`src/rtl/kgp_boot_pkg.sv`:
```
// Shared types and constants for the IMEM boot loader slice.
package kgp_boot_pkg;

    typedef enum logic [2:0] {
        S_LEN_HI,
        S_LEN_LO,
        S_DATA,
        S_CSUM,
        S_DONE,
        S_ERROR
    } boot_state_t;

    localparam int unsigned WORD_BYTES = 4;
    localparam int unsigned BYTE_BITS  = 8;
    localparam int unsigned WORD_BITS  = WORD_BYTES * BYTE_BITS;

endpackage

```
`src/rtl/imem_boot_loader_word_packer.sv`:
```
// Packs an MSB-first byte stream into words; word_valid pulses the cycle after the last byte.
module boot_word_packer
    import kgp_boot_pkg::*;
(
    input  logic                 clk,
    input  logic                 rst,
    input  logic [BYTE_BITS-1:0] byte_in,
    input  logic                 byte_valid,
    output logic                 word_last,
    output logic [WORD_BITS-1:0] word_out,
    output logic                 word_valid
);

    localparam int unsigned CNT_W   = $clog2(WORD_BYTES);
    localparam int unsigned SHIFT_W = WORD_BITS - BYTE_BITS;

    logic [CNT_W-1:0]   byte_cnt;
    logic [SHIFT_W-1:0] shift;

    // Combinational so the top can act on the final byte in its own handshake cycle.
    assign word_last = byte_valid && (byte_cnt == CNT_W'(WORD_BYTES - 1));

    always_ff @(posedge clk) begin
        if (rst) begin
            byte_cnt   <= '0;
            shift      <= '0;
            word_out   <= '0;
            word_valid <= 1'b0;
        end else begin
            word_valid <= word_last;
            if (byte_valid) begin
                byte_cnt <= byte_cnt + 1'b1;
                shift    <= {shift[SHIFT_W-BYTE_BITS-1:0], byte_in};
                if (word_last) begin
                    word_out <= {shift, byte_in};
                end
            end
        end
    end

endmodule

```
`src/rtl/imem_boot_loader.sv`:
```
// Receives a length-prefixed, XOR-checksummed program image and writes it into IMEM,
// holding the CPU in reset until a good image has been loaded.
module imem_boot_loader
    import kgp_boot_pkg::*;
#(
    parameter int unsigned ADDR_WIDTH     = 10,
    parameter int unsigned TIMEOUT_CYCLES = 100000
) (
    input  logic                  clk,
    input  logic                  rst,
    input  logic [7:0]            rx_data,
    input  logic                  rx_valid,
    output logic                  rx_ready,
    output logic                  imem_we,
    output logic [ADDR_WIDTH-1:0] imem_addr,
    output logic [31:0]           imem_din,
    output logic                  cpu_rst,
    output logic                  done,
    output logic                  error
);

    localparam int unsigned MAX_WORDS = 32'd1 << ADDR_WIDTH;
    localparam int unsigned IDX_W     = ADDR_WIDTH + 1;

    boot_state_t      state;
    logic [7:0]       len_hi;
    logic [7:0]       csum;
    logic [IDX_W-1:0] word_count;
    logic [IDX_W-1:0] word_idx;
    logic [31:0]      idle_cnt;
    logic             accept;
    logic             data_byte;
    logic             word_last;
    logic             timed_out;
    logic [15:0]      len_word;

    assign accept    = rx_valid && rx_ready;
    assign data_byte = accept && (state == S_DATA);
    assign len_word  = {len_hi, rx_data};
    assign timed_out = (TIMEOUT_CYCLES != 0) && (idle_cnt == TIMEOUT_CYCLES - 1);

    boot_word_packer u_packer (
        .clk        (clk),
        .rst        (rst),
        .byte_in    (rx_data),
        .byte_valid (data_byte),
        .word_last  (word_last),
        .word_out   (imem_din),
        .word_valid (imem_we)
    );

    always_ff @(posedge clk) begin
        if (rst) begin
            state      <= S_LEN_HI;
            rx_ready   <= 1'b0;
            cpu_rst    <= 1'b1;
            done       <= 1'b0;
            error      <= 1'b0;
            imem_addr  <= '0;
            len_hi     <= '0;
            csum       <= '0;
            word_count <= '0;
            word_idx   <= '0;
            idle_cnt   <= '0;
        end else begin
            rx_ready <= 1'b1;
            if (accept || state == S_LEN_HI || state == S_DONE || state == S_ERROR) begin
                idle_cnt <= '0;
            end else begin
                idle_cnt <= idle_cnt + 1'b1;
            end

            case (state)
                S_LEN_HI: begin
                    if (accept) begin
                        len_hi <= rx_data;
                        state  <= S_LEN_LO;
                    end
                end
                S_LEN_LO: begin
                    if (accept) begin
                        if ({16'h0000, len_word} > MAX_WORDS) begin
                            state    <= S_ERROR;
                            error    <= 1'b1;
                            rx_ready <= 1'b0;
                        end else if (len_word == 16'h0000) begin
                            state <= S_CSUM;
                        end else begin
                            word_count <= IDX_W'(len_word);
                            state      <= S_DATA;
                        end
                    end else if (timed_out) begin
                        state    <= S_ERROR;
                        error    <= 1'b1;
                        rx_ready <= 1'b0;
                    end
                end
                S_DATA: begin
                    if (accept) begin
                        csum <= csum ^ rx_data;
                        // The address is registered alongside the packer's word so both land together.
                        if (word_last) begin
                            imem_addr <= word_idx[ADDR_WIDTH-1:0];
                            word_idx  <= word_idx + 1'b1;
                            if (word_idx + 1'b1 == word_count) begin
                                state <= S_CSUM;
                            end
                        end
                    end else if (timed_out) begin
                        state    <= S_ERROR;
                        error    <= 1'b1;
                        rx_ready <= 1'b0;
                    end
                end
                S_CSUM: begin
                    if (accept) begin
                        rx_ready <= 1'b0;
                        if (rx_data == csum) begin
                            state   <= S_DONE;
                            done    <= 1'b1;
                            cpu_rst <= 1'b0;
                        end else begin
                            state <= S_ERROR;
                            error <= 1'b1;
                        end
                    end else if (timed_out) begin
                        state    <= S_ERROR;
                        error    <= 1'b1;
                        rx_ready <= 1'b0;
                    end
                end
                default: begin
                    rx_ready <= 1'b0;
                end
            endcase
        end
    end

endmodule
```
`config.mk`:
```
export PLATFORM = ihp-sg13g2
export DESIGN_NAME = imem_boot_loader
export DESIGN_NICKNAME = d
export VERILOG_FILES = /design/src/rtl/kgp_boot_pkg.sv /design/src/rtl/imem_boot_loader_word_packer.sv /design/src/rtl/imem_boot_loader.sv
export SDC_FILE = /design/constraint.sdc
export NUM_CORES = 1
export LEC_CHECK = 0
export BUFFER_PORTS_ARGS = -buffer_cell sg13g2_buf_2
export CAP_MARGIN = 20
export CELL_PAD_IN_SITES_DETAIL_PLACEMENT = 2
export CELL_PAD_IN_SITES_GLOBAL_PLACEMENT = 2
export CORE_UTILIZATION = 37
export DETAILED_ROUTE_END_ITERATION = 16
export GPL_ROUTABILITY_DRIVEN = 0
export GPL_TIMING_DRIVEN = 0
export PLACE_DENSITY = 0.78
export SYNTH_ARGS = -nofsm -noshare
export SYNTH_HDL_FRONTEND = slang
export SYNTH_SLANG_ARGS = --single-unit
```
`constraint.sdc`:
```
create_clock -name clk -period 1.6 [get_ports clk]
set_input_delay 0.48 -clock clk [delete_from_list [all_inputs] [get_ports clk]]
set_output_delay 0.48 -clock clk [all_outputs]
set_load 0.005 [all_outputs]
```
`ihp-sg13g2_excerpts/config.mk`:
```
# From ihp-sg13g2/config.mk (excerpt)
# A value set with ?= is a default, which the design's own settings replace.
export DONT_USE_CELLS += \
sg13g2_lgcp_1 \
sg13g2_sighold \
sg13g2_slgcp_1 \
sg13g2_dfrbp_2
export IO_PLACER_V ?= Metal2
export IO_PLACER_H ?= Metal3
export MIN_ROUTING_LAYER    ?= Metal2
export MAX_ROUTING_LAYER    ?= Metal5
```
`ihp-sg13g2_excerpts/tech.lef`:
```
# From ihp-sg13g2/lef/sg13g2_tech.lef (excerpt)
LAYER Metal1
  TYPE ROUTING ;
  DIRECTION HORIZONTAL ;
  PITCH 0.42 ;
  WIDTH 0.16 ;
END Metal1
LAYER Metal2
  TYPE ROUTING ;
  DIRECTION VERTICAL ;
  PITCH 0.48 ;
  WIDTH 0.20 ;
END Metal2
LAYER Metal3
  TYPE ROUTING ;
  DIRECTION HORIZONTAL ;
  PITCH 0.42 ;
  WIDTH 0.20 ;
END Metal3
LAYER Metal4
  TYPE ROUTING ;
  DIRECTION VERTICAL ;
  PITCH 0.48 ;
  WIDTH 0.20 ;
END Metal4
LAYER Metal5
  TYPE ROUTING ;
  DIRECTION HORIZONTAL ;
  PITCH 0.42 ;
  WIDTH 0.20 ;
END Metal5
# From ihp-sg13g2/lef/sg13g2_stdcell.lef (excerpt)
SITE CoreSite
  CLASS CORE ;
  SIZE 0.48 BY 3.78 ;
END CoreSite
```
`ihp-sg13g2_excerpts/setRC.tcl`:
```
# From ihp-sg13g2/setRC.tcl (excerpt)
# Resistance in kohm and capacitance in pF, per um of wire. Final timing uses extracted values instead.
set_layer_rc -layer Metal2 -resistance 2.53519E-03 -capacitance 1.69121E-04
set_layer_rc -layer Metal3 -resistance 1.54329E-03 -capacitance 1.82832E-04
set_layer_rc -layer Metal4 -resistance 6.31424E-04 -capacitance 1.66454E-04
set_layer_rc -layer Metal5 -resistance 6.84051E-04 -capacitance 8.57431E-05
set_wire_rc -signal -resistance 2.07259E-03 -capacitance 1.73072E-04
set_wire_rc -clock -resistance 2.48603E-03 -capacitance 1.44812E-04
```
`ihp-sg13g2_excerpts/cells.lib`:
```
/* Excerpt of the cell library that the flow read, with its values unchanged. It holds, for a
   selection of cell families, the type with the most total area after synthesis of the first run.
   It also covers part of the worst setup path after synthesis of the first run. Some of that path's
   arcs have their delay table, in full. Where several tables fit an arc's edges, the slowest sets
   its delay; tables that set no delay on this path are left out. Other cells, attributes and tables
   are omitted. */
/* ihp-sg13g2/lib/sg13g2_stdcell_typ_1p20V_25C.lib */
library (sg13g2_stdcell_typ_1p20V_25C) {
  delay_model : table_lookup;
  capacitive_load_unit (1,pf);
  leakage_power_unit : "1pW";
  time_unit : "1ns";
  voltage_unit : "1V";
  nom_temperature : 25;
  nom_voltage : 1.2;
  operating_conditions (sg13g2_stdcell_typ_1p20V_25C) {
    process : 1;
    temperature : 25;
    voltage : 1.2;
  }
  lu_table_template (TIMING_DELAY_7x7ds1) {
    variable_1 : input_net_transition;
    variable_2 : total_output_net_capacitance;
  }
  cell (sg13g2_a21oi_1) {
    area : 9.072;
    cell_leakage_power : 114.477;
    pin (Y) {
      direction : "output";
      function : "!((A1*A2)+B1)";
    }
    pin (A1) {
      direction : "input";
      capacitance : 0.00301392;
    }
    pin (A2) {
      direction : "input";
      capacitance : 0.00304949;
    }
    pin (B1) {
      direction : "input";
      capacitance : 0.00287829;
    }
  }
  cell (sg13g2_buf_1) {
    area : 7.2576;
    pin (X) {
      direction : "output";
      function : "A";
      timing () {
        related_pin : "A";
        timing_sense : positive_unate;
        timing_type : combinational;
        cell_fall (TIMING_DELAY_7x7ds1) {
          index_1 ("0.0186, 0.0966, 0.174, 0.3294, 0.6408, 1.263, 2.5074");
          index_2 ("0.001, 0.0234, 0.039, 0.0648, 0.108, 0.18, 0.3");
          values ( \
            "0.0526983, 0.107891, 0.142774, 0.200168, 0.296146, 0.455843, 0.722237", \
            "0.0854813, 0.142136, 0.177085, 0.234525, 0.330515, 0.491617, 0.756459", \
            "0.105421, 0.163464, 0.198522, 0.256115, 0.352066, 0.511884, 0.778005", \
            "0.132725, 0.194589, 0.229552, 0.287209, 0.383192, 0.54323, 0.809102", \
            "0.16867, 0.237272, 0.27227, 0.32979, 0.425438, 0.585066, 0.851331", \
            "0.212305, 0.292907, 0.329177, 0.387075, 0.482603, 0.641712, 0.908017", \
            "0.262584, 0.362418, 0.402889, 0.463657, 0.559591, 0.719389, 0.985341" \
          );
        }
      }
    }
    pin (A) {
      direction : "input";
      capacitance : 0.00226339;
    }
  }
  cell (sg13g2_dfrbpq_1) {
    area : 48.9888;
    cell_leakage_power : 510.516;
    pin (Q) {
      direction : "output";
      function : "IQ";
    }
    pin (CLK) {
      direction : "input";
      capacitance : 0.00276968;
    }
    pin (D) {
      direction : "input";
      capacitance : 0.00141962;
    }
    pin (RESET_B) {
      direction : "input";
      capacitance : 0.00508666;
    }
    ff (IQ,IQN) {
      clear : "RESET_B'";
      clocked_on : "CLK";
      next_state : "D";
    }
  }
  cell (sg13g2_mux2_1) {
    area : 18.144;
    pin (X) {
      direction : "output";
      function : "(!S*A0)+(S*A1)";
      timing () {
        related_pin : "S";
        timing_sense : negative_unate;
        timing_type : combinational;
        when : "(A0 * !A1)";
        cell_rise (TIMING_DELAY_7x7ds1) {
          index_1 ("0.0186, 0.0966, 0.174, 0.3294, 0.6408, 1.263, 2.5074");
          index_2 ("0.001, 0.0234, 0.039, 0.0648, 0.108, 0.18, 0.3");
          values ( \
            "0.115562, 0.184804, 0.228487, 0.300162, 0.420002, 0.619189, 0.950864", \
            "0.148863, 0.218209, 0.261906, 0.333675, 0.453421, 0.652689, 0.984593", \
            "0.169573, 0.238893, 0.282511, 0.354227, 0.473924, 0.673092, 1.00505", \
            "0.198968, 0.268352, 0.312032, 0.383808, 0.503451, 0.702602, 1.03451", \
            "0.239616, 0.309238, 0.352924, 0.424786, 0.544443, 0.743686, 1.07545", \
            "0.291374, 0.361519, 0.405289, 0.477068, 0.596893, 0.796155, 1.12786", \
            "0.354329, 0.426147, 0.46997, 0.541779, 0.661602, 0.861093, 1.19323" \
          );
        }
      }
    }
    pin (A0) {
      direction : "input";
      capacitance : 0.00278055;
    }
    pin (A1) {
      direction : "input";
      capacitance : 0.00288461;
    }
    pin (S) {
      direction : "input";
      capacitance : 0.00505031;
    }
  }
  cell (sg13g2_nand2_1) {
    area : 7.2576;
    cell_leakage_power : 81.2456;
    pin (Y) {
      direction : "output";
      function : "!(A*B)";
    }
    pin (A) {
      direction : "input";
      capacitance : 0.00288593;
    }
    pin (B) {
      direction : "input";
      capacitance : 0.00297812;
    }
  }
  cell (sg13g2_nor2b_1) {
    area : 9.072;
    pin (Y) {
      direction : "output";
      function : "!(A+!B_N)";
      timing () {
        related_pin : "B_N";
        timing_sense : positive_unate;
        timing_type : combinational;
        cell_rise (TIMING_DELAY_7x7ds1) {
          index_1 ("0.0186, 0.0966, 0.174, 0.3294, 0.6408, 1.263, 2.5074");
          index_2 ("0.001, 0.0234, 0.039, 0.0648, 0.108, 0.18, 0.3");
          values ( \
            "0.0718906, 0.203199, 0.292994, 0.441362, 0.689935, 1.10338, 1.79305", \
            "0.105429, 0.236985, 0.327056, 0.475574, 0.724119, 1.13847, 1.82787", \
            "0.126989, 0.258726, 0.348764, 0.49739, 0.746092, 1.15988, 1.85035", \
            "0.15766, 0.290193, 0.380441, 0.529099, 0.777586, 1.19165, 1.88131", \
            "0.199678, 0.335331, 0.425212, 0.574097, 0.822785, 1.23694, 1.92687", \
            "0.257633, 0.399417, 0.489182, 0.638048, 0.887326, 1.3009, 1.99071", \
            "0.33249, 0.488753, 0.578974, 0.728364, 0.977157, 1.39116, 2.08124" \
          );
        }
      }
    }
    pin (A) {
      direction : "input";
      capacitance : 0.00292348;
    }
    pin (B_N) {
      direction : "input";
      capacitance : 0.00226593;
    }
  }
  cell (sg13g2_xnor2_1) {
    area : 14.5152;
    cell_leakage_power : 194.767;
    pin (Y) {
      direction : "output";
      function : "!(A^B)";
    }
    pin (A) {
      direction : "input";
      capacitance : 0.00562179;
    }
    pin (B) {
      direction : "input";
      capacitance : 0.00508831;
    }
  }
}
```
### Word level (Yosys, flattened, before mapping)

Cells that the tools add are included.

* memory bits (read-only): 0
* bits in registers: 146
* input bits: 11
* memories kept: 0
* latch bits: 0
* RAM bits: 0

* bitwise logic cells: 3
* reductions and logical operators: 19
* shifts and indexed selects: 0
* $lt $le $gt $ge: 1
* equal/unequal tests: 15
* multiply operators: 0
* multiplexer cells: 24
* divide/modulo/power cells: 0
* add/sub/neg operators: 3

Operators by type and width (number)
* $add 32x1->32 const B: 1
* $eq 32x17->1 const B: 1
* $mux 3: 8
* $gt 16x11->1 const B: 1
* $logic_not 16->1: 1
* $mux 1: 13
* $pmux 3 s4: 1
* $reduce_and 4->1: 3
* $add 11x1->11 const B: 1
* $eq 11x11->1: 1
* $eq 8x8->1: 1
* $xor 8x8->8: 1
* $eq 3x2->1 const B: 2
* $eq 3x3->1 const B: 2
* $ne 3x2->1 const B: 2
* $ne 3x3->1 const B: 2
* $reduce_and 2->1: 3
* $reduce_and 3->1: 2
* $ne 2x2->1 const B: 2
* $pmux 1 s4: 1
* $reduce_bool 4->1: 1
* $eq 3x1->1 const B: 1
* $logic_and 1x1->1: 3
* $logic_not 3->1: 1
* other kinds (7): 10

### Longest topological paths before layout

Gate-level depths: netlist of the first run.

* word-level depth: 6
* depth in mapped cells: 9
* mapped depth without buffers: 6

### Hierarchy

From an unflattened synthesis of the first run, not the netlist that was laid out.

* cell total of the unflattened synthesis: 750
* area, all modules: 13384.7 um^2

By module, submodules not included
* imem_boot_loader: seq. area each 4262.0 um^2, area an instance 8440.4 um^2, cells each 494, instances 1
* boot_word_packer: seq. area each 2890.3 um^2, area an instance 4944.2 um^2, cells each 256, instances 1

### Worst setup path before layout of the first run

Ideal clock, no wire load.

* path kind: input port to flip-flop
* from: input port rx_data[2]
* to: register word_count[3]
* cell stages on the path: 9
* arrival time: 1.482 ns
* library setup time: 0.125 ns
* buffers on the path: 3
* data required time: 1.475 ns
* path slack: -0.006 ns
* cell sequence: buf_1 -> nor4_1 -> nand3_1 -> buf_1 -> xnor2_1 -> or2_1 -> buf_2 -> mux2_1 -> nor2b_1

* word-level cells in the longest chain between the ends: 3

Ends and longest elaborated chain
* start, declared: line imem_boot_loader.sv:11 `input logic [7:0] rx_data,`
* $gt 16x11->1 / $logic_not 16->1 (equally long branches): line imem_boot_loader.sv:82, imem_boot_loader.sv:86
* $not 1->1 (no line)
* $reduce_and 4->1 (no line) *
* end signal, assigned: line imem_boot_loader.sv:89 `word_count <= IDX_W'(len_word);`
* end, declared: line imem_boot_loader.sv:28 `logic [IDX_W-1:0] word_count;`

Mark *: on every way between the ends. The rest lies on a longest branch, timed or not.
A chain may end at the register's enable or synchronous reset.

### Worst setup path in the final report of the first run

* from: register state[2]
* to: register imem_addr[8]

* word-level cells in the longest chain between the ends: 4

Ends and longest elaborated chain
* start, declared: line imem_boot_loader.sv:25 `boot_state_t state;`
* start signal, assigned: line imem_boot_loader.sv:54 `state <= S_LEN_HI;`
* start signal, assigned: line imem_boot_loader.sv:77 `state <= S_LEN_LO;`
* start signal, assigned: line imem_boot_loader.sv:83 `state <= S_ERROR;`
* $eq 3x2->1 *: line imem_boot_loader.sv:38, imem_boot_loader.sv:73
* $logic_and 1x1->1: line imem_boot_loader.sv:38 `assign data_byte = accept && (state == S_DATA);`
* $logic_and 1x1->1: line imem_boot_loader_word_packer.sv:21 `assign word_last = byte_valid && (byte_cnt == CNT_W'(WORD_BYTES - 1));`
* $reduce_and 3->1 (no line) *
* end signal, assigned: line imem_boot_loader.sv:103 `imem_addr <= word_idx[ADDR_WIDTH-1:0];`
* end, declared: line imem_boot_loader.sv:15 `output logic [ADDR_WIDTH-1:0] imem_addr,`

Marks and branches as above.

### Cells and area after synthesis of the first run, for the excerpt's cell types

Cells by type
* dfrbpq_1: number 146, area of all instances 7152.4 um^2
* nand2_1: number 150, area of all instances 1088.6 um^2
* a21oi_1: number 78, area of all instances 707.6 um^2
* xnor2_1: number 42, area of all instances 609.6 um^2
* buf_1: number 49, area of all instances 355.6 um^2
* mux2_1: number 19, area of all instances 344.7 um^2
* nor2b_1: number 22, area of all instances 199.6 um^2
* types not in the excerpt (25): number 246, area of all instances 2418.5 um^2
* all cells: number 752, area of all instances 12876.7 um^2

### Worst setup path after synthesis of the first run, arc by arc

Ideal clock, no wire load.

* path kind: input port to flip-flop
* input arrival: 0.4800 ns

Arcs
* buf_1: timing arc A->X, transitions fall->fall, input slew 0.0000 ns, fanout 6, output load 0.0198 pF, cell delay 0.0910 ns, output arrival 0.5710 ns
* nor4_1: timing arc C->Y, transitions fall->rise, input slew 0.0691 ns, fanout 1, output load 0.0031 pF, cell delay 0.1383 ns, output arrival 0.7092 ns
* nand3_1: timing arc C->Y, transitions rise->fall, input slew 0.1195 ns, fanout 1, output load 0.0022 pF, cell delay 0.0958 ns, output arrival 0.8051 ns
* buf_1: timing arc A->X, transitions fall->fall, input slew 0.0557 ns, fanout 5, output load 0.0162 pF, cell delay 0.1062 ns, output arrival 0.9113 ns
* xnor2_1: timing arc B->Y, transitions fall->fall, input slew 0.0594 ns, fanout 2, output load 0.0051 pF, cell delay 0.1055 ns, output arrival 1.0168 ns
* or2_1: timing arc B->X, transitions fall->fall, input slew 0.0550 ns, fanout 1, output load 0.0026 pF, cell delay 0.1055 ns, output arrival 1.1223 ns
* buf_2: timing arc A->X, transitions fall->fall, input slew 0.0274 ns, fanout 10, output load 0.0500 pF, cell delay 0.1305 ns, output arrival 1.2528 ns
* mux2_1: timing arc S->X, transitions fall->rise, input slew 0.0868 ns, fanout 1, output load 0.0023 pF, cell delay 0.1487 ns, output arrival 1.4014 ns
* nor2b_1: timing arc B_N->Y, transitions rise->rise, input slew 0.0322 ns, fanout 1, output load 0.0014 pF, cell delay 0.0801 ns, output arrival 1.4816 ns

* arrival time: 1.4816 ns
* data required time: 1.4755 ns
* path slack: -0.0061 ns

==> results of run 1 <==
==> layer usage <==
layer / GRT usage (%) / share of wire, % / wire, um
Metal5: 0 / 0 / 0
Metal4: 0 / 0.90 / 249
Metal3: 12.9 / 45 / 12600
Metal2: 18.3 / 54 / 14900
==> timing repair <==
action	4_1_cts	5_1_grt
gates resized for setup	18	19
endpoints found under the setup margin	65	62
hold buffers	0	0
pin swaps	1	1
setup buffers	2	4
==> worst register-to-register path: stages, from the launching register on <==
cell	delay (ns)
dfrbpq_1	0.16
buf_1	0.08
buf_2	0.13
nor2_2	0.11
nand4_1	0.19
buf_1	0.19
buf_4	0.15
buf_1	0.11
buf_2	0.13
nand2_1	0.07
a21oi_1	0.08
==> synth_stat cells, types with 8 or more instances <==
master and instances:
xnor2_1 42, nand2b_1 8, inv_1 13, nor4_1 13
a21oi_1 78, nand4_1 16, buf_1 49, dfrbpq_1 146
nor3_1 13, nor2b_1 22, mux2_1 19, nand2_1 150
nor2_1 78, buf_2 13, nand3_1 20, xor2_1 28
==> layout make-up <==
class,instances,share of cell area (%)
clock inverters,14,0.467
repair buffers,87,4.80
clock buffers,49,9.21
tie cells,146,6.49
inverters,13,0.433
multi-input cells,527,31.4
plain buffers,62,3.42
flip-flops and latches,146,43.8
==> how the worst max path moves through the flow <==
stage	endpoint	slack, ns
2_1_floorplan	word_count[3]$_SDFFE_PP0P_	0.03
3_3_place_gp	u_packer.word_out[19]$_SDFFE_PP0P_	-0.31
3_5_place_dp	u_packer.shift[21]$_SDFFE_PP0P_	-0.54
4_1_cts	u_packer.word_out[3]$_SDFFE_PP0P_	0.008
5_1_grt	imem_addr[8]$_SDFFE_PP0P_	-0.003
6_report	imem_addr[8]$_SDFFE_PP0P_	0.06
==> registers in the layout, summed over array words and instances, names as in the netlist, 2 cells and up <==
signal and cells:
word_count 11, csum 8, len_hi 8, idle_cnt 32, u_packer.byte_cnt 2, state 3
word_idx 11, u_packer.shift 24, u_packer.word_out 32, imem_addr 10
==> metrics by stage <==
step	TNS, ns	setup WS (ns)	total power, uW	utilization [%]
after detailed placement	-31.66	-0.539	5270	43.2
after global placement	-16.40	-0.311	5250	42.5
after CTS	0	0.00754	9600	48.0
after global routing	-0.00303	-0.00303	9820	48.3
final	0	0.0599	9550	48.3
after floorplan	0	0.0342	5190	-
==> power groups by stage <==
stage | Sequential (uW) | Clock, uW | Combinational [uW]
2_1_floorplan | 5020 | 0 | 170
3_3_place_gp | 5030 | 0 | 226
3_5_place_dp | 5030 | 0 | 245
4_1_cts | 4990 | 4360 | 250
5_1_grt | 4990 | 4540 | 291
6_report | 4990 | 4310 | 256
==> cell families after synthesis <==
logic type	after synthesis
AND/OR/NAND/NOR	348
other	1
multiplexers	20
buffers and inverters	78
AO/OA/AOI/OAI	89
flip-flops	146
XOR/XNOR	70
==> flow_metrics.env, run 1 <==
export IMPL_status="finished with violations"
export IMPL_failed_checks="fanout limit"
export IMPL_crit_start="state[2]$_SDFFE_PP0P_"
export IMPL_wl_per_cell_um=26.5
export IMPL_slew_violations=0
export IMPL_post_place_cells=978
export IMPL_yosys_mux_area_fraction_pct=2.97
export IMPL_area_growth_pct=26.8
export IMPL_first_iter_violations=160
export IMPL_clkTransAtPathRegs_ns=0.02
export IMPL_synthSimpleGateAreaFrac_pct=22.4
export IMPL_final_cell_count_no_fill=1044
export IMPL_hold_depth=2
export IMPL_cts_tree="built"
export IMPL_drive_gt1_share_pct=14.0
export IMPL_num_vias=5571
export IMPL_wl_mm=27.7
export IMPL_yosys_warnings=1
export IMPL_setup_viol=0
export IMPL_grt_ovfl_total=0
export IMPL_cp_end_kind="flip-flop"
export IMPL_r2r_slack_ns=0.06
export IMPL_path_buf_inv=6
export IMPL_cts_buffer_depth=3
export IMPL_synth_seq_cells=146
export IMPL_grt_first_pass_wirelength_mm=43.0
export IMPL_fin_crit_ns=1.54
export IMPL_relSlewSlack_pct=84.8
export IMPL_r2r_start="state[2]$_SDFFE_PP0P_"
export IMPL_postPlaceCellArea_um2=14600
export IMPL_seq_area_um2=7160
export IMPL_max_freq_ghz=0.649
export IMPL_static_leakage_power_uw=1.15
export IMPL_rr_endpoint="imem_addr[8]$_SDFFE_PP0P_"
export IMPL_initial_core_util_pct=38.1
export IMPL_crit_required_ns=1.84
export IMPL_drc=0
export IMPL_dp_hpwl_mm=20.8
export IMPL_dr_pass1_iters=4
export IMPL_clk_latency_ns=0.37
export IMPL_reg2regPathDepth=10
export IMPL_crit_path_top_delay_cell="nand4_1"
export IMPL_finalClockSkew_ns=0.00676
export IMPL_cp_cell_sequence="buf_1 -> buf_2 -> nor2_2 -> nand4_1 -> buf_1 -> buf_4 -> buf_1 -> buf_2 -> nand2_1 -> a21oi_1"
export IMPL_crit_family="buffers and inverters"
export IMPL_ys_flop_type="dfrbpq_1"
export IMPL_p_int_uw=8050
export IMPL_track_usage_pct=7.68
export IMPL_finalCritPeriodShare_pct=96.3
export IMPL_pwr_share_seq_pct=52.2
export IMPL_synth_distinct_cells=32
export IMPL_synth_seq_area_share_pct=55.5
export IMPL_hold_path_class="flip-flop to flip-flop"
export IMPL_cp_data_arrival_time_ns=1.78
export IMPL_cts_buffers=49
export IMPL_multi_input_area_um2=5120
export IMPL_antenna_cells=0
export IMPL_clock_power_share_pct=45.1
export IMPL_antenna_found_initial=0
export IMPL_cp_start_kind="flip-flop"
export IMPL_antenna_left=0
export IMPL_root_buffer="buf_8"
export IMPL_die_h_um=222
export IMPL_cts_num_sinks=146
export IMPL_final_nets=1043
export IMPL_well_tap_count=0
export IMPL_die_x_um=222
export IMPL_layout_common_cells="nand2_1 (150), tiehi (146), dfrbpq_1 (143), a21oi_1 (78), nor2_1 (76)"
export IMPL_grt_pass1_vias=6197
export IMPL_synth_cells=752
export IMPL_cp_depth=10
export IMPL_ys_top_cells_by_area="dfrbpq_1 (56%), nand2_1 (8.5%), a21oi_1 (5.5%)"
export IMPL_io_pins=58
export IMPL_whs_ns=0.295
export IMPL_worstMarginPinSlew_ns=0.381
export IMPL_grt_max_degree=17
export IMPL_nFillCells=2156
export IMPL_yosysTopAreaCellShare_pct=55.5
export IMPL_cp_common_cell="buf_1"
export IMPL_min_to="imem_addr[5]$_SDFFE_PP0P_"
export IMPL_final_area_um2=16300
export IMPL_p_sw_uw=1500
export IMPL_port_buffers=48
export IMPL_synth_compound_area_share_pct=6.35
export IMPL_crit_fanout=8
export IMPL_switching_share_pct=15.7
export IMPL_max_stage_delay_ns=0.19
export IMPL_peakVddDrop_v=0.0196
export IMPL_rows=48
export IMPL_layout_commonest_cell="nand2_1"
export IMPL_p_per_area_nw_per_um2=585
export IMPL_synth_comb_area_leader="simple AND/OR/NAND/NOR gates"
export IMPL_power_frac_comb_pct=2.7
export IMPL_core_um2=33800
export IMPL_avgViaCountPerCell=5.34
export IMPL_hp_start="imem_addr[5]$_SDFFE_PP0P_"
export IMPL_finalHoldViolCount=0
export IMPL_cts_htree_levels=5
export IMPL_max_cap_violations=0
export IMPL_synth_xor_area_share_pct=7.89
export IMPL_die_area_um2=49100
export IMPL_drv_fanout=1
export IMPL_crit_type="flip-flop to flip-flop"
export IMPL_netlist_area_um2=12900
export IMPL_synth_area_leader_cell="dfrbpq_1"
export IMPL_syn_mean_instance_area_um2=17.1
(Power assumes the default switching activity.)
==> run 2: changes to the inputs <==
ABC_AREA = 1   (was not set)
CORE_UTILIZATION = 40   (was 37)
PLACE_DENSITY = 0.82   (was 0.78)
clock period = 1.7 ns   (was 1.6 ns; I/O delays follow)
==> run 2 against run 1 <==
Compared with the run above:
- the flow finishes with violations (fanout limit, setup timing)
- die area shrank 13%
- non-clock buffer count grew 39
- worst hold slack lost 0.0069 ns
- largest power group unchanged
- critical path depth up 14
- core utilization grew 7.9 points
- wire length grew 34%
- combinational power grew to 2.7 times the previous value
- global-route usage rose by 2.8 points
- fmax down 32%
- cell area is 2.1% lower
- clock power down 2%
==> flow_metrics.env, run 2 <==
export IMPL_status="finished with violations"
export IMPL_failed_checks="fanout limit, setup timing"
export IMPL_finalHoldViolCount=0
export IMPL_reg2regPathDepth=24
export IMPL_rsz0062_at_grt="yes"
export IMPL_synth_seq_cells=146
export IMPL_endpoint="idle_cnt[8]$_SDFF_PP0_"
export IMPL_cts_buffers=49
export IMPL_top_usage_layer="Metal2"
export IMPL_cts_num_sinks=146
export IMPL_r2r_slack_ns=-0.57
export IMPL_cts_htree_levels=5
export IMPL_syn_mean_instance_area_um2=16.9
export IMPL_yosysTopAreaCellShare_pct=61.0
export IMPL_cp_data_arrival_time_ns=2.50
export IMPL_rows=44
export IMPL_port_buffers=56
export IMPL_max_cap_violations=0
export IMPL_area_growth_pct=36.5
export IMPL_fin_ws_ns=-0.574
export IMPL_use_metal2_pct=27.6
export IMPL_netlist_area_um2=11700
export IMPL_final_nets=1060
export IMPL_die_h_um=206
export IMPL_ys_flop_type="dfrbpq_1"
export IMPL_crit_type="flip-flop to flip-flop"
export IMPL_grt_max_degree=17
export IMPL_core_um2=28400
export IMPL_finalClockSkew_ns=0.0186
export IMPL_peakVddDrop_v=0.00917
export IMPL_wl_metal3_mm=14.6
export IMPL_antenna_cells=0
export IMPL_yosys_warnings=1
export IMPL_antenna_found_initial=0
export IMPL_wl_mm=37.0
export IMPL_p_per_area_nw_per_um2=617
export IMPL_p_sw_uw=1970
export IMPL_rr_endpoint="idle_cnt[8]$_SDFF_PP0_"
export IMPL_top_regs="idle_cnt x32, u_packer.word_out x32, u_packer.shift x24"
export IMPL_clk_latency_ns=0.39
export IMPL_dr_pass1_iters=4
export IMPL_cp_start_kind="flip-flop"
export IMPL_die_x_um=206
export IMPL_layout_common_cells="tiehi (146), dfrbpq_1 (140), o21ai_1 (117), buf_1 (102), inv_1 (96)"
export IMPL_clkTransAtPathRegs_ns=0.03
export IMPL_crit_required_ns=1.93
export IMPL_initial_core_util_pct=41.2
export IMPL_tns_ns=-7.11
export IMPL_crit_start="idle_cnt[2]$_SDFF_PP0_"
export IMPL_first_iter_violations=359
export IMPL_drv_fanout=1
export IMPL_grt_use_metal3_pct=15.1
export IMPL_r2r_start="idle_cnt[2]$_SDFF_PP0_"
export IMPL_well_tap_count=0
export IMPL_grt_first_pass_wirelength_mm=49.5
export IMPL_num_vias=6323
export IMPL_pwr_share_seq_pct=50.3
export IMPL_synth_seq_area_share_pct=61.0
export IMPL_cts_hold_buf=0
export IMPL_cts_buffer_depth=3
export IMPL_antenna_left=0
export IMPL_p_int_uw=7900
export IMPL_clock_power_share_pct=42.7
export IMPL_power_frac_comb_pct=7.0
export IMPL_finalCritPeriodShare_pct=134
export IMPL_wl_per_cell_um=34.9
export IMPL_cts_tree="built"
export IMPL_hold_path_class="flip-flop to flip-flop"
export IMPL_relSlewSlack_pct=89.8
export IMPL_synth_area_leader_cell="dfrbpq_1"
export IMPL_avgViaCountPerCell=5.96
export IMPL_worstMarginPinSlew_ns=0.256
export IMPL_cp_end_kind="flip-flop"
export IMPL_grtUsagemetal4_pct=0.459
export IMPL_track_usage_pct=10.4
export IMPL_routed_wl_metal4_mm=1.13
export IMPL_yosysMostFrequentCell="dfrbpq_1"
export IMPL_slew_violations=0
export IMPL_fin_util_pct=56.3
export IMPL_max_freq_ghz=0.440
export IMPL_setup_viol=22
export IMPL_static_leakage_power_uw=0.855
export IMPL_dp_hpwl_mm=20.1
export IMPL_layout_commonest_cell="tiehi"
export IMPL_die_area_um2=42500
export IMPL_root_buffer="buf_8"
export IMPL_ys_top_cells_by_count="dfrbpq_1 (146), o21ai_1 (117), inv_1 (99)"
export IMPL_io_pins=58
export IMPL_switching_share_pct=19.9
export IMPL_synth_distinct_cells=24
export IMPL_drc=0
export IMPL_ys_top_cells_by_area="dfrbpq_1 (61%), o21ai_1 (9.1%), nand2_1 (4.8%)"
export IMPL_crit_fanout=2
export IMPL_grt_pass1_vias=6494
export IMPL_synth_cells=694
export IMPL_grt_ovfl_total=0
export IMPL_fin_crit_ns=2.27
export IMPL_drive_gt1_share_pct=19.5
export IMPL_drt_metal2_wl_mm=21.2
## run 2: changes by cell type after synthesis, moves of 19 or more
cell,before,now
nor2_1,78,49
o21ai_1,7,117
nand2_1,150,78
mux2_1,19,0
buf_1,49,29
xnor2_1,42,14
inv_1,13,99
## run 2: power groups by stage
| stage | clock network [uW] | logic, uW | registers, uW |
|---|---|---|---|
| 6_report | 4210 | 690 | 4970 |
| 5_1_grt | 4400 | 767 | 4970 |
| 4_1_cts | 4110 | 596 | 4950 |
| 3_5_place_dp | 0 | 557 | 4990 |
| 3_3_place_gp | 0 | 494 | 4980 |
| 2_1_floorplan | 0 | 363 | 4970 |
## run 2: repair_timing
item,4_1_cts,5_1_grt
pin swaps,27,42
setup buffers,56,47
setup endpoints to repair,117,96
resized for setup,38,67
## run 2: how the worst min path moves through the flow
stage | start | to | depth (start not counted)
floorplan | idle_cnt[0]$_SDFF_PP0_ | idle_cnt[0]$_SDFF_PP0_ | 1
global route | rx_data[6] | word_count[6]$_SDFFE_PP0P_ | 3
detailed placement | idle_cnt[0]$_SDFF_PP0_ | idle_cnt[0]$_SDFF_PP0_ | 1
CTS | u_packer.word_out[15]$_SDFFE_PP0P_ | u_packer.word_out[15]$_SDFFE_PP0P_ | 2
finish | imem_addr[4]$_SDFFE_PP0P_ | imem_addr[4]$_SDFFE_PP0P_ | 2
global placement | idle_cnt[0]$_SDFF_PP0_ | idle_cnt[0]$_SDFF_PP0_ | 1
## run 2: worst max-delay path, cell delays in order (launching register included)
cell,delay [ns]
dfrbpq_1,0.19
inv_1,0.08
nor3_2,0.11
nand4_1,0.13
buf_2,0.12
buf_1,0.07
buf_1,0.07
buf_1,0.07
buf_1,0.06
buf_1,0.06
buf_1,0.06
buf_1,0.07
buf_1,0.07
buf_1,0.08
buf_1,0.07
buf_1,0.06
buf_1,0.06
buf_1,0.06
buf_1,0.06
buf_1,0.07
buf_1,0.07
buf_2,0.08
nor2_1,0.11
nor2_1,0.08
nor3_1,0.13
## run 2: kinds of logic after synthesis
| logic type | count (synthesis) | share of synthesized area (%) |
|---|---|---|
| buffers and inverters | 128 | 6.40 |
| AO/OA/AOI/OAI | 181 | 14.1 |
| XOR/XNOR | 27 | 3.34 |
| flip-flops | 146 | 61.0 |
| AND/OR/NAND/NOR | 211 | 15.1 |
| other | 1 | 0.0619 |
## run 2: layer usage
metal	vias to the layer above	share of wire (%)
Metal5	-	0.019
Metal4	2	3.1
Metal3	175	40
Metal2	3159	57
Metal1	2987	-
## run 2: metrics by stage
step	instance area [um^2]	power [uW]	hold WS, ns	std cells	setup WS (ns)
floorplan	12800	5330	0.248	839	-0.313
global placement	13300	5480	0.253	895	-0.742
global route	16000	10100	0.297	1061	-0.767
detailed placement	13500	5550	0.263	923	-1.06
finish	16000	9860	0.288	1061	-0.574
CTS	15500	9660	0.292	1032	-0.436
## run 2: final cells by class
| type | count | area (um^2) |
|---|---|---|
| multi-input combinational | 419 | 4020 |
| inverter | 99 | 602 |
| fill | 1733 | 12400 |
| clock inverter | 14 | 76.2 |
| clock buffer | 49 | 1500 |
| buffer | 29 | 218 |
| sequential | 146 | 7160 |
| tie | 146 | 1060 |
| timing repair buffer | 159 | 1350 |
==> run 3: changes to the inputs <==
PLACE_DENSITY = not set   (was 0.82)
PLACE_DENSITY_LB_ADDON = 0.3   (was not set)
REMOVE_ABC_BUFFERS = 1   (was not set)
SKIP_CTS_REPAIR_TIMING = 1   (was not set)
==> run 3 against run 2 <==
Compared with the run above:
- the flow still finishes with violations (fanout limit, setup timing)
- cell area decreased by 0.75%
- count of clock-buffer cells in the layout unchanged
- global-route usage decreased by 1.4 points
- non-clock buffer count decreased by 17
- sequential share of layout area increased by 0.34 points
- total power increased by 0.31%
- die area unchanged
- critical path type unchanged
- critical endpoint is now idle_cnt[31]$_SDFF_PP0_
==> flow_metrics.env, run 3 (same netlist as run 2, synthesis figures left out) <==
export IMPL_grt_first_pass_wirelength_mm=44.1
export IMPL_port_buffers=57
export IMPL_whs_ns=0.290
export IMPL_finalHoldViolCount=0
export IMPL_wl_mm=35.5
export IMPL_antenna_found_initial=0
export IMPL_tns_ns=-9.71
export IMPL_r2r_start="idle_cnt[0]$_SDFF_PP0_"
export IMPL_grt_ovfl_total=0
export IMPL_nFillCells=1707
export IMPL_top_regs="idle_cnt x32, u_packer.word_out x32, u_packer.shift x24"
export IMPL_cts_buffers=49
export IMPL_wl_per_cell_um=34.0
export IMPL_finalCritPeriodShare_pct=152
export IMPL_antenna_left=0
export IMPL_hold_path_class="flip-flop to flip-flop"
export IMPL_cp_end_kind="flip-flop"
export IMPL_crit_required_ns=1.95
export IMPL_cp_start_kind="flip-flop"
export IMPL_dp_hpwl_mm=19.8
export IMPL_cts_htree_levels=5
export IMPL_area_growth_pct=35.5
export IMPL_crit_start="idle_cnt[0]$_SDFF_PP0_"
export IMPL_crit_fanout=4
export IMPL_finalClockSkew_ns=0.00934
export IMPL_relSlewSlack_pct=86.8
export IMPL_grt_pass1_vias=6078
export IMPL_rows=44
export IMPL_well_tap_count=0
export IMPL_rsz0062_at_grt="yes"
export IMPL_peakVddDrop_v=0.0329
export IMPL_failed_checks="fanout limit, setup timing"
export IMPL_cp_data_arrival_time_ns=2.83
export IMPL_cts_num_sinks=146
export IMPL_die_area_um2=42500
export IMPL_drv_fanout=1
export IMPL_first_iter_violations=398
export IMPL_track_usage_pct=9.04
export IMPL_max_cap_violations=0
export IMPL_max_freq_ghz=0.386
export IMPL_clkTransAtPathRegs_ns=0.03
export IMPL_setup_viol=20
export IMPL_avgViaCountPerCell=5.90
export IMPL_initial_core_util_pct=41.2
export IMPL_status="finished with violations"
export IMPL_core_um2=28400
export IMPL_drive_gt1_share_pct=17.4
export IMPL_grt_max_degree=17
export IMPL_die_x_um=206
export IMPL_dr_pass1_iters=4
export IMPL_die_h_um=206
export IMPL_slew_violations=0
export IMPL_fin_crit_ns=2.59
export IMPL_crit_type="flip-flop to flip-flop"
export IMPL_fin_ws_ns=-0.887
export IMPL_static_leakage_power_uw=0.867
export IMPL_drc=0
export IMPL_multi_input_area_um2=3940
export IMPL_p_per_area_nw_per_um2=623
export IMPL_cts_buffer_depth=3
export IMPL_clk_latency_ns=0.38
export IMPL_layout_common_cells="tiehi (146), dfrbpq_1 (140), o21ai_1 (117), inv_1 (102), buf_1 (90)"
export IMPL_antenna_cells=0
export IMPL_layout_commonest_cell="tiehi"
export IMPL_seq_area_um2=7160
export IMPL_io_pins=58
export IMPL_final_nets=1043
export IMPL_root_buffer="buf_8"
export IMPL_hp_start="imem_addr[8]$_SDFFE_PP0P_"
export IMPL_worstMarginPinSlew_ns=0.331
export IMPL_num_vias=6162
export IMPL_cts_tree="built"
[run 3: cell count changes in the layout (fill, tap and decap cells not counted), sizes merged]
cell  change
buf      -17
[run 3: stage by stage]
stage | util [%] | power (uW) | instances | worst slack, ns | cell area (um^2)
after global routing | 55.8 | 10200 | 1044 | -1.12 | 15900
final | 55.8 | 9890 | 1044 | -0.887 | 15900
after CTS | 52.8 | 9620 | 980 | -1.29 | 15000
after global placement | 46.0 | 5450 | 867 | -3.67 | 13100
after floorplan | - | 5320 | 810 | -1.75 | 12600
after detailed placement | 47.3 | 5530 | 917 | -1.41 | 13400
[run 3: final cells by class]
type                       instances  share of cell area [%]
clock buffer                      49                    9.48
clock inverter                    14                   0.480
inverter                          99                    3.64
multi-input combinational        419                    24.8
sequential                       146                    45.1
tie                              146                    6.68
timing repair buffer             171                    9.76
[run 3: per-layer routing]
| layer | vias to the layer above | global-route usage, % | wire, um |
|---|---|---|---|
| Metal5 | - | 0 | 18 |
| Metal3 | 129 | 12.6 | 13200 |
| Metal1 | 2937 | - | - |
| Metal2 | 3093 | 24.7 | 21200 |
| Metal4 | 3 | 0.115 | 1070 |
[run 3: power breakdown]
part           internal, uW  switching [uW]  total [uW]
Sequential             4890            82.6        4970
Clock                  2820            1350        4170
Combinational           229             520         749
[run 3: critical path: stages (launching register included)]
cell      delay, ns
dfrbpq_2       0.20
nand2_2        0.08
nor3_2         0.14
nand4_1        0.14
buf_2          0.12
nor3_2         0.12
nand4_1        0.14
buf_2          0.11
nor3_2         0.17
nand4_1        0.22
buf_2          0.14
nor3_2         0.16
nand4_1        0.17
buf_2          0.13
nor3_2         0.18
nand2_2        0.11
nand2b_2       0.04
nor2b_2        0.10
[run 3: final timing paths]
kind / to / slack, ns / cells past startpoint
min reg2reg: imem_addr[8]$_SDFFE_PP0P_ / 0.29 / 2
min: imem_addr[8]$_SDFFE_PP0P_ / 0.29 / 2
max: idle_cnt[31]$_SDFF_PP0_ / -0.89 / 17
max reg2reg: idle_cnt[31]$_SDFF_PP0_ / -0.89 / 17
